==> src/rtl/reset_seq_ctrl.sv <==
// Staged reset-release sequencer: qualifies PLL lock/init, releases NUM_STAGES domains in order,
// re-asserts on fault with SS/Flash*Freeze deferral. Optional RESET_SEQ_REVERSE_ASSERT_EN drains stages top-down.
module reset_seq_ctrl #(
  parameter int NUM_STAGES  = 4,
  parameter int STAGE_DLY   = 16,
  parameter int LOCK_FILTER = 8
) (
  input  logic                  CLK,
  input  logic                  EXT_RST_N,
  input  logic                  PLL_LOCK,
  input  logic                  INIT_DONE,
  input  logic                  SS_BUSY,
  input  logic                  FF_US_RESTORE,
  input  logic                  SW_RST_REQ,
  output logic [NUM_STAGES-1:0] STAGE_RST_N,
  output logic                  SEQ_DONE,
  output logic [2:0]            SEQ_STATE
);

  localparam int FW = $clog2(LOCK_FILTER) + 1;
  localparam int DW = $clog2(STAGE_DLY) + 1;
  localparam int IW = $clog2(NUM_STAGES) + 1;

  localparam logic [FW-1:0] FILT_TC = FW'(LOCK_FILTER - 1);
  localparam logic [DW-1:0] DLY_TC  = DW'(STAGE_DLY - 1);
  localparam logic [IW-1:0] IDX_END = IW'(NUM_STAGES);

  typedef enum logic [2:0] {
    S_WAIT_LOCK = 3'd0,
    S_RELEASE   = 3'd1,
    S_RUN       = 3'd2,
    S_HOLD      = 3'd3,
    S_ASSERT    = 3'd4,
    S_DRAIN     = 3'd5
  } state_t;

  state_t                  state_q, state_d;
  logic [FW-1:0]           filt_q, filt_d;
  logic [DW-1:0]           dly_q, dly_d;
  logic [IW-1:0]           idx_q, idx_d;
  logic [NUM_STAGES-1:0]   stage_q, stage_d;
  logic                    done_q, done_d;
  logic                    pend_q, pend_d;

  logic good, fault, gate, fire;

  assign good  = PLL_LOCK & INIT_DONE;
  assign fault = !good | SW_RST_REQ;
  assign gate  = SS_BUSY | FF_US_RESTORE;

  always_comb begin
    state_d = state_q;
    filt_d  = filt_q;
    dly_d   = dly_q;
    idx_d   = idx_q;
    stage_d = stage_q;
    done_d  = done_q;
    pend_d  = pend_q;
    fire    = 1'b0;

    case (state_q)
      S_WAIT_LOCK: begin
        pend_d = 1'b0;
        if (!good) begin
          filt_d = '0;
        end else if (filt_q == FILT_TC) begin
          state_d = S_RELEASE;
          filt_d  = '0;
          dly_d   = '0;
          idx_d   = '0;
        end else begin
          filt_d = filt_q + 1'b1;
        end
      end

      S_RELEASE: begin
        // Fault takes priority over a terminal-count stage release.
        if (fault) begin
          if (gate) begin
            state_d = S_HOLD;
            pend_d  = 1'b1;
          end else begin
            fire = 1'b1;
          end
        end else if (idx_q == IDX_END) begin
          state_d = S_RUN;
          done_d  = 1'b1;
        end else if (dly_q == DLY_TC) begin
          for (int k = 0; k < NUM_STAGES; k++)
            if (idx_q == IW'(k)) stage_d[k] = 1'b1;
          idx_d = idx_q + 1'b1;
          dly_d = '0;
        end else begin
          dly_d = dly_q + 1'b1;
        end
      end

      S_RUN: begin
        if (fault) begin
          if (gate) begin
            state_d = S_HOLD;
            pend_d  = 1'b1;
          end else begin
            fire = 1'b1;
          end
        end
      end

      S_HOLD: begin
        // Pending fault is sticky: only the gate dropping lets it through.
        if (pend_q && !gate) fire = 1'b1;
      end

      S_ASSERT: begin
        state_d = S_WAIT_LOCK;
        filt_d  = '0;
      end

`ifdef RESET_SEQ_REVERSE_ASSERT_EN
      S_DRAIN: begin
        if (dly_q == DLY_TC) begin
          dly_d = '0;
          for (int k = 0; k < NUM_STAGES; k++)
            if (idx_q == IW'(k + 1)) stage_d[k] = 1'b0;
          idx_d = idx_q - 1'b1;
          if (idx_q == IW'(1)) begin
            state_d = S_WAIT_LOCK;
            filt_d  = '0;
          end
        end else begin
          dly_d = dly_q + 1'b1;
        end
      end
`endif

      default: begin
        state_d = S_WAIT_LOCK;
        filt_d  = '0;
      end
    endcase

    if (fire) begin
      pend_d = 1'b0;
      done_d = 1'b0;
      filt_d = '0;
      dly_d  = '0;
`ifdef RESET_SEQ_REVERSE_ASSERT_EN
      // idx tracks how many low bits still remain to be drained.
      stage_d[NUM_STAGES-1] = 1'b0;
      idx_d = IW'(NUM_STAGES - 1);
      if (NUM_STAGES == 1) state_d = S_WAIT_LOCK;
      else                 state_d = S_DRAIN;
`else
      stage_d = '0;
      state_d = S_ASSERT;
`endif
    end
  end

  always_ff @(posedge CLK or negedge EXT_RST_N) begin
    if (!EXT_RST_N) begin
      state_q <= S_WAIT_LOCK;
      filt_q  <= '0;
      dly_q   <= '0;
      idx_q   <= '0;
      stage_q <= '0;
      done_q  <= 1'b0;
      pend_q  <= 1'b0;
    end else begin
      state_q <= state_d;
      filt_q  <= filt_d;
      dly_q   <= dly_d;
      idx_q   <= idx_d;
      stage_q <= stage_d;
      done_q  <= done_d;
      pend_q  <= pend_d;
    end
  end

  assign STAGE_RST_N = stage_q;
  assign SEQ_DONE    = done_q;
  assign SEQ_STATE   = state_q;

endmodule

==> config.mk <==
export PLATFORM = asap7
export DESIGN_NAME = reset_seq_ctrl
export DESIGN_NICKNAME = d
export VERILOG_FILES = /design/src/rtl/reset_seq_ctrl.sv
export SDC_FILE = /design/constraint.sdc
export NUM_CORES = 1
export LEC_CHECK = 0
export ABC_AREA = 1
export ABC_CLOCK_PERIOD_IN_PS = 350
export BUFFER_PORTS_ARGS = -buffer_cell BUFx2_ASAP7_75t_R
export CORE_MARGIN = 1.5
export CORE_UTILIZATION = 37
export CORNER = TC
export DETAILED_ROUTE_END_ITERATION = 8
export HOLD_SLACK_MARGIN = 10.0
export PLACE_DENSITY = 0.62
export SLEW_MARGIN = 20
export SYNTH_ARGS = -nofsm -noshare
export SYNTH_HDL_FRONTEND = slang
export SYNTH_SLANG_ARGS = --single-unit
==> constraint.sdc <==
# times in ps, capacitances in fF
create_clock -name CLK -period 350 [get_ports CLK]
set_input_delay 70 -clock CLK [delete_from_list [all_inputs] [get_ports CLK]]
set_output_delay 70 -clock CLK [all_outputs]
set_load 1 [all_outputs]
==> results of run 1 <==
power by group:
part | switching (W) | total (W) | internal [W]
Clock | 0.0000229 | 0.0000438 | 0.0000208
Sequential | 0.0000242 | 0.0000925 | 0.0000683
Combinational | 0.000126 | 0.000204 | 0.0000773
Total | 0.000173 | 0.000340 | 0.000166
through the flow:
| step | setup slack [ps] | instance area [sq um] | hold WS (ps) |
|---|---|---|---|
| detailed placement | 40.95 | 25.38 | 57.48 |
| floorplan | 70.05 | 23.31 | 48.84 |
| global route | 28.73 | 25.81 | 25.25 |
| finish | 40.28 | 25.81 | 24.20 |
| CTS | 38.04 | 25.81 | 26.73 |
| global placement | 45.69 | 25.38 | 55.67 |
cell families (layout without fill, tap and decap cells):
group                     after synthesis  in the layout  synth area share (%)
AOI/OAI and AO/OA                      40             40                 20.73
xor gates and xnor gates                4              4                 2.859
buffers and inverters                  29             45                 8.707
DFF                                    21             21                 35.48
other                                   1             21                0.1949
and+or+nand+nor                        65             65                 32.03
synth_stat cells (all sizes together):
| master | count | area [sq um] |
|---|---|---|
| INV | 26 | 1.283 |
| NAND2 | 22 | 2.274 |
| DFFASRHQN | 21 | 7.961 |
| NOR2 | 17 | 1.779 |
| OAI21 | 14 | 1.633 |
| AOI21 | 10 | 1.166 |
| AND2 | 7 | 0.6124 |
| AO21 | 7 | 0.6561 |
| OR3 | 7 | 0.6269 |
| NAND3 | 5 | 0.9331 |
| AND3 | 4 | 0.3499 |
| OAI22 | 4 | 0.5832 |
| BUF | 3 | 0.6707 |
| NOR3 | 3 | 0.6124 |
| OA21 | 3 | 0.3062 |
| XNOR2 | 2 | 0.3208 |
| XOR2 | 2 | 0.3208 |
| AO22 | 1 | 0.1312 |
| AOI211 | 1 | 0.1750 |
| TIEHI | 1 | 0.04374 |
worst max path at each step:
stage	startpoint	endpoint	slack, ps
3_5_place_dp	SEQ_STATE[0]	idx_q[1]	41
6_report	SEQ_STATE[0]	idx_q[1]	40
2_1_floorplan	SEQ_STATE[2]	idx_q[0]	70
4_1_cts	SEQ_STATE[0]	idx_q[1]	38
5_1_grt	SEQ_STATE[0]	idx_q[0]	29
3_3_place_gp	SEQ_STATE[0]	idx_q[1]	46
final cells by class:
cell class / count / share of cell area (%)
clock buffers: 4 / 1.638
tie cells: 21 / 3.559
multi-input cells: 109 / 48.36
inverters: 26 / 4.972
well taps: 56 / 6.328
repair buffers: 15 / 4.294
flip-flops and latches: 21 / 30.85
worst reg2reg max path, stage by stage, from the launching register on:
cell and delay, ps:
DFFASRHQNx1 102, NOR2x2 32, NAND2x2 29, NOR2x2 24, NAND2x2 25, OAI21x1 34, AO21x2 38, NAND2x2 10
state kept, by name, indices dropped and copies added, names as in the netlist:
register and flops:
filt_q 4, SEQ_STATE 3, dly_q 5, STAGE_RST_N 4
idx_q 3, SEQ_DONE 1, pend_q 1
routing by layer:
metal	global-route usage [%]	vias up	wire (um)
M1	-	563	-
M2	10.22	780	160
M3	7.420	58	165
M4	1.240	11	27
M5	1.247	0	9
M6	0	0	0
M7	0	-	0
==> results.md, run 1 <==
* Commonest non-fill, non-tap cell in the layout: INVx1
* Clk sinks at 21
* NumNets Final at 204
* P per Cell Area at 13170 nW/um^2
* I/O Buffers at 14
* CP arrival at 342 ps
* Worst path cell trace: NOR2x2 -> NAND2x2 -> NOR2x2 -> NAND2x2 -> OAI21x1 -> AO21x2 -> NAND2x2
* R2R depth at 7
* Clock slew at reported path FFs at 40 ps
* Fillers at 326
* Placer Congestion at 0.5231
* First-pass GRT wire length at 606 um
* Mapped Area at 22.44 sq um
* Die height at 10.79 um
* Worst Setup Start Kind: flop
* R2R setup slack at 40 ps
* Crit Reg-Reg Startpoint: SEQ_STATE[0]
* Slowest cell on crit path: DFFASRHQNx1
* Most common cell on crit path: NAND2x2
* Cell row count at 28
* Crit path max fanout at 6
* Remaining global-route overflow at 0
* Setup TNS Final at 0 ps
* Post-route DRC at 0
* Syn Inst Count at 160
* Detailed Routing Iterations Pass 1 at 2
* Post-Syn Area per Cell at 0.1402 sq um
* Max Cap Viol at 0
* Synth cell types at 30
* H-tree levels at 1
* RSZ-0062 raised after global routing: no
* CP delay by family, top: simple AND/OR/NAND/NOR gates
* Crit Reg-Reg Endpoint: idx_q[1]
* Largest net degree at the start of global routing at 22
* IO Pins at 15
* Min Clock Period, post-route at 309.7 ps
* Routed WL at 362 um
* Slew Limit Fails at 0
* Vias in the first global route at 1328
* Final period util at between 80% and 90%
* Die span in x at 10.79 um
* Leakage at 17.18 nW
* Min-Delay Path Class: input port to async pin
* CTS Hold Bufs at 0
* TritonCTS Buffers at 3
* Critical Path Max Stage Delay at just over 100 ps
* Area of the multi-input gates at 12.48 sq um
* Non-Filler Instances at approximately 250
* WP data required at approximately 380 ps
* Area Overhead vs Synth at 15.01%
* Crit end category: flop
* PostCTS Resize Cnt at 0
* Most frequent cells in the layout: 23 x INVx1, 21 x DFFASRHQNx1, 21 x TIEHIx1, 17 x BUFx2, 16 x NAND2x1
* Crit Path Class: flop to flop
* Max VDD drop at 0.002381 V
* Crit. path cell count at 7
* YS warnings at 1
* Fmax at ~3.2 GHz
* Worst Max-Slew Pin Slew at 95.86 ps
* Finish-stage setup viols at 0
* Hpwl dp at 300.4 um
* Worst skew pair latency at 48 ps
* Core area at 58.38 sq um
* Initial drt markers at 36
* Total track usage at 4.120%
* Final ANT Viol Nets at 0
* N_diodes at 0
* Max-slew headroom at 70.04%
* Root buf cell: BUFx2
* Via count at 1412
* Post-synthesis sequential area ratio at ~35%
* Initial core utilization at between 30% and 40%
* Share of layout cells above drive strength 1 at a little over a quarter
* Die area at 116.4 sq um
* Status: finished, final reports clean
* Total Power at 0.0003398 W
* CTS tree: done
* Worst Skew at between 3 and 4 ps
* Wirelength per Cell at 1.437 um
* Postcts setup bufs at 0
* Final hold violation count at 0
* Worst Path Buf+Inv at 0
* Seq cells post-synth at 21
* Placed Instances at 248
* Max clock buf depth at 2
* Register Area at between 7 and 8 sq um
* Final Core Density at 44.21%
* Detailed-route vias per instance at 5.603
Power figures use the tool's default switching activity.
==> run 2: changes to the inputs <==
--- a/config.mk
+++ b/config.mk
@@ -13,7 +13,6 @@
 export CORNER = TC
 export DETAILED_ROUTE_END_ITERATION = 8
 export HOLD_SLACK_MARGIN = 10.0
-export PLACE_DENSITY = 0.62
 export SLEW_MARGIN = 20
 export SYNTH_ARGS = -nofsm -noshare
 export SYNTH_HDL_FRONTEND = slang
==> results.md, run 2 (same netlist as run 1, synthesis figures left out) <==
* Status: finished, final reports clean
* CTS Hold Bufs at 0 (unchanged)
* Remaining global-route overflow at 0 (unchanged)
* Total track usage at 4.213% (+0.093 points)
* Vias in the first global route at 1354 (+2.0%)
* DR WL M3 at 173 um (+4.8%)
* N_diodes at 0 (unchanged)
* Die area at 116.4 sq um (unchanged)
* Most common cell on crit path: NAND2x2
* Final hold violation count at 0 (unchanged)
* Clk sinks at 21 (unchanged)
* Most frequent cells in the layout: 23 x INVx1, 21 x DFFASRHQNx1, 21 x TIEHIx1, 18 x BUFx2, 16 x NAND2x1
* Max reg flops at 5 (unchanged)
* Area Overhead vs Synth at 14.42%
* TritonCTS Buffers at 3 (unchanged)
* WP data required at 382 ps (about the same)
* Fmax at 3.195 GHz (-1.0%)
* Pre-CTS setup slack at 41.67 ps (+0.7266 ps)
* Critical Path Max Stage Delay at 101 ps (about the same)
* Slowest cell on crit path: DFFASRHQNx1
* I/O Buffers at 14 (unchanged)
* P per Cell Area at 12900 nW/um^2 (-2.0%)
* Reg with most FFs: dly_q
* Share of layout cells above drive strength 1 at 27.04% (unchanged)
* Max clock buf depth at 2 (unchanged)
* CP arrival at 345 ps (+4 ps)
* Die height at 10.79 um (unchanged)
* CP delay by family, top: simple AND/OR/NAND/NOR gates
* Crit Path Class: flop to flop
* Clock slew at reported path FFs at 37 ps (-2 ps)
* Final period util at 89.41% (+0.92 points)
* Leakage at 16.94 nW (-1.4%)
* Largest net degree at the start of global routing at 22 (unchanged)
* Detailed Routing Iterations Pass 1 at 2 (unchanged)
* Placed Instances at 248 (unchanged)
* Root buf cell: BUFx2
* PostCTS Resize Cnt at 0 (unchanged)
* Max Cap Viol at 0 (unchanged)
* Commonest non-fill, non-tap cell in the layout: INVx1
* Postcts setup bufs at 0 (unchanged)
* H-tree levels at 1 (unchanged)
* Worst Path Buf+Inv at 0 (unchanged)
* Max-slew headroom at 70.02% (about the same)
* Finish-stage setup viols at 0 (unchanged)
* Hpwl dp at 296.4 um (-1.3%)
* Core area at 58.38 sq um (unchanged)
* Worst Setup Start Kind: flop
* Final ANT Viol Nets at 0 (unchanged)
* Worst path cell trace: NOR2x2 -> NAND2x2 -> NOR2x2 -> NAND2x2 -> OAI21x1 -> AO21x2 -> NAND2x2
* First-pass GRT wire length at 632 um (+4.3%)
* Placer Congestion at 0.5084 (-2.8%)
* Final WS setup at 37.05 ps (-3.227 ps)
* Die span in x at 10.79 um (unchanged)
* Max VDD drop at 0.002659 V (+12%)
* M4 wire len at 22 um (-19%)
* Min Clock Period, post-route at 312.9 ps (+3.227 ps)
* Post-route DRC at 0 (unchanged)
* Crit end category: flop
* Crit path max fanout at 6 (unchanged)
* Worst skew pair latency at 48 ps (about the same)
* IO Pins at 15 (unchanged)
* Min-Delay Path Class: input port to async pin
* NumNets Final at 204 (unchanged)
* Worst Skew at 4.499 ps (+0.6843 ps)
* RSZ-0062 raised after global routing: no
* Detailed-route vias per instance at 5.706 (+1.8%)
* Setup TNS Final at 0 ps (unchanged)
* Slew Limit Fails at 0 (unchanged)
* Initial drt markers at 30 (-17%)
* M2 WL at 158 um (-1.3%)
* Non-Filler Instances at 252 (unchanged)
* Cell row count at 28 (unchanged)
* Initial core utilization at 38.44% (unchanged)
* Routed WL at 366 um (+1.1%)
* Worst Max-Slew Pin Slew at 95.92 ps (+0.05649 ps)
* CTS tree: done
* Via count at 1438 (+1.8%)
* Wirelength per Cell at 1.452 um (+1.1%)
* Hold Slack at 24.51 ps (+0.3067 ps)
==> run 2: metal layers <==
layer,up-vias,track usage [%],share of wire [%]
M1,563,-,-
M5,0,1.283,3.3
M7,-,0,0
M3,59,7.910,47
M6,0,0,0
M2,803,10.21,43
M4,13,1.099,6.0
==> run 2: path summary, 6_finish.rpt <==
path | startpoint | end | slack [ps] | cells past startpoint
min in group CLK | filt_q[3] | filt_q[3] | 54 | 1
max | SEQ_STATE[0] | idx_q[2] | 37 | 7
min reg2reg | filt_q[3] | filt_q[3] | 54 | 1
max reg2reg | SEQ_STATE[0] | idx_q[2] | 37 | 7
min | EXT_RST_N | filt_q[3] | 25 | 1
max in group asynchronous | EXT_RST_N | dly_q[2] | 295 | 1
==> run 2: stage by stage <==
| step | area (sq um) | power (W) | utilization, % |
|---|---|---|---|
| 4_1_cts | 25.68 | 0.0003342 | 43.98 |
| 5_1_grt | 25.68 | 0.0003469 | 43.98 |
| 6_report | 25.68 | 0.0003313 | 43.98 |
| 3_5_place_dp | 25.38 | 0.0002999 | 43.48 |
| 2_1_floorplan | 23.31 | 0.0002894 | - |
| 3_3_place_gp | 25.38 | 0.0002996 | 43.48 |
==> run 2: power breakdown <==
part / internal [W] / leakage, nW / switching (W)
combinational: 0.0000774 / 13.6 / 0.000127
clock: 0.0000117 / 0.273 / 0.0000223
sequential: 0.0000683 / 3.09 / 0.0000243
total: 0.000157 / 16.9 / 0.000174
==> run 2: cell type report <==
class	instances	area [sq um]
tap	56	1.633
multi-input combinational	109	12.48
inverter	26	1.283
tie	21	0.9185
clock buffer	4	0.2916
timing repair buffer	15	1.108
fill	309	32.70
sequential	21	7.961
==> run 2: worst reg2reg max path: stages, from the launching register on <==
cell	delay [ps]
DFFASRHQNx1	101
NOR2x2	32
NAND2x2	29
NOR2x2	25
NAND2x2	26
OAI21x1	35
AO21x2	39
NAND2x2	10
==> run 3: changes to the inputs <==
--- a/config.mk
+++ b/config.mk
@@ -12,6 +12,7 @@
 export CORE_UTILIZATION = 37
 export CORNER = TC
 export DETAILED_ROUTE_END_ITERATION = 8
+export GPL_TIMING_DRIVEN = 0
 export HOLD_SLACK_MARGIN = 10.0
 export SLEW_MARGIN = 20
 export SYNTH_ARGS = -nofsm -noshare
==> results.md, run 3 (same netlist as run 1, synthesis figures left out) <==
* RSZ-0062 raised after global routing: no
* Worst Setup Start Kind: flop
* Core area at 58.38 sq um (unchanged)
* Die span in x at 10.79 um (unchanged)
* Worst Max-Slew Pin Slew at 95.21 ps (-0.7080 ps)
* Max VDD drop at 0.002417 V (-9.1%)
* Status: finished, final reports clean
* CTS tree: done
* Worst Skew at 5.192 ps (+0.6929 ps)
* Final Core Density at 45.01% (+1.0 points)
* Crit Path Class: flop to flop
* Share of layout cells above drive strength 1 at 27.78% (+0.74 points)
* Die height at 10.79 um (unchanged)
* Vias in the first global route at 1358 (+0.30%)
* Detailed Routing Iterations Pass 1 at 2 (unchanged)
* Cell row count at 28 (unchanged)
* Max Cap Viol at 0 (unchanged)
* Setup TNS Final at 0 ps (unchanged)
* Commonest non-fill, non-tap cell in the layout: INVx1
* Initial core utilization at 38.44% (unchanged)
* Hpwl dp at 307.5 um (+3.7%)
* Leakage at 18.09 nW (+6.7%)
* Non-Filler Instances at 254 (+0.79%)
* P per Cell Area at 13280 nW/um^2 (+3.0%)
* Die area at 116.4 sq um (unchanged)
* PostCTS Resize Cnt at 0 (unchanged)
* Remaining global-route overflow at 0 (unchanged)
* H-tree levels at 1 (unchanged)
* Post-route DRC at 0 (unchanged)
* Hold Slack at 25.81 ps (+1.295 ps)
* Crit path max fanout at 6 (unchanged)
* N_diodes at 0 (unchanged)
* Finish-stage setup viols at 0 (unchanged)
* IO Pins at 15 (unchanged)
* Min Clock Period, post-route at 303.7 ps (-9.238 ps)
* Area Overhead vs Synth at 17.09%
* Min-Delay Path Class: input port to async pin
* TritonCTS Buffers at 3 (unchanged)
* Placed Instances at 250 (+0.81%)
* Worst skew pair latency at 50 ps (+2 ps)
* Final WS setup at 46.29 ps (+9.238 ps)
* I/O Buffers at 14 (unchanged)
* CP arrival at 337 ps (-8 ps)
* Clock slew at reported path FFs at 41 ps (+3 ps)
* Max reg flops at 5 (unchanged)
* Total track usage at 4.268% (+0.055 points)
* Comb pwr share at 65.8% (+4.0 points)
* Sw Pwr at 0.0001791 W (+3.0%)
* Final period util at 86.77% (-2.6 points)
* Final ANT Viol Nets at 0 (unchanged)
* Postcts setup bufs at 0 (unchanged)
* Largest net degree at the start of global routing at 22 (unchanged)
* Wirelength per Cell at 1.465 um (+0.84%)
* NumNets Final at 206 (+0.98%)
* Seq pwr share at 24.1% (-3.9 points)
* Crit end category: flop
* WP data required at 384 ps (about the same)
* Detailed-route vias per instance at 5.559 (-2.6%)
* Root buf cell: BUFx2
* Max clock buf depth at 2 (unchanged)
* Initial drt markers at 20 (-33%)
* Clk sinks at 21 (unchanged)
* Slew Limit Fails at 0 (unchanged)
* Final hold violation count at 0 (unchanged)
* Routed WL at 372 um (+1.6%)
* Fmax at 3.293 GHz (+3.0%)
* Via count at 1412 (-1.8%)
* CTS Hold Bufs at 0 (unchanged)
* Most frequent cells in the layout: 23 x INVx1, 21 x DFFASRHQNx1, 21 x TIEHIx1, 17 x BUFx2, 16 x NAND2x1
* Internal power at 0.0001699 W (+8.0%)
* Max-slew headroom at 70.25% (+0.22 points)
* Reg with most FFs: dly_q
* Clock Power Share at 10.1% (-0.2 points)
* Placer Congestion at 0.4894 (-3.7%)
* First-pass GRT wire length at 632 um (unchanged)
* Pre-CTS setup slack at 49.23 ps (+7.553 ps)
* Sw Ratio at 51.31% (-1.2 points)
[run 3: worst paths after layout]
kind                                    from   endpoint  slack, ps  cells past startpoint
worst max-delay path            SEQ_STATE[2]   idx_q[1]         46                      8
worst min-delay path               EXT_RST_N  filt_q[0]         26                      1
worst max register to register  SEQ_STATE[2]   idx_q[1]         46                      8
worst min register to register     filt_q[3]  filt_q[3]         54                      1
max in group asynchronous          EXT_RST_N     pend_q        300                      1
min in group CLK                   filt_q[3]  filt_q[3]         54                      1
[run 3: power groups by stage]
stage               registers (W)  clock network [W]  logic [W]
finish                  0.0000842          0.0000353   0.000230
global route            0.0000854          0.0000378   0.000240
CTS                     0.0000844          0.0000362   0.000231
detailed placement      0.0000865                  0   0.000230
global placement        0.0000861                  0   0.000229
floorplan               0.0000849                  0   0.000205
[run 3: metal layers]
layer / up-vias / global-route usage [%] / wire length [um]
M1: 567 / - / -
M2: 781 / 9.790 / 155
M3: 51 / 8.562 / 181
M4: 13 / 1.240 / 25
M5: 0 / 1.063 / 9
M6: 0 / 0 / 0
M7: - / 0 / 0
[run 3: final cells by class]
class	instances	area [sq um]
multi-input combinational	109	12.48
timing repair buffer	14	1.021
clock buffer	3	0.2187
tap	56	1.633
inverter	26	1.283
clock inverter	1	0.08748
buffer	3	0.6707
fill	311	32.11
sequential	21	7.961
tie	21	0.9185
[run 3: through the flow]
| stage | power (W) | cell area (sq um) |
|---|---|---|
| detailed placement | 0.0003169 | 25.97 |
| finish | 0.0003490 | 26.27 |
| global placement | 0.0003155 | 25.97 |
| global route | 0.0003636 | 26.27 |
| CTS | 0.0003519 | 26.27 |
| floorplan | 0.0002894 | 23.31 |
[run 3: critical path, stage by stage, from the launching register on]
cell and delay, ps:
DFFASRHQNx1 90, INVx6 21, NOR2x2 17, NAND2x2 24, NOR2x2 21, NAND2x2 26, OAI21x1 36, AO21x2 39
NAND2x2 10
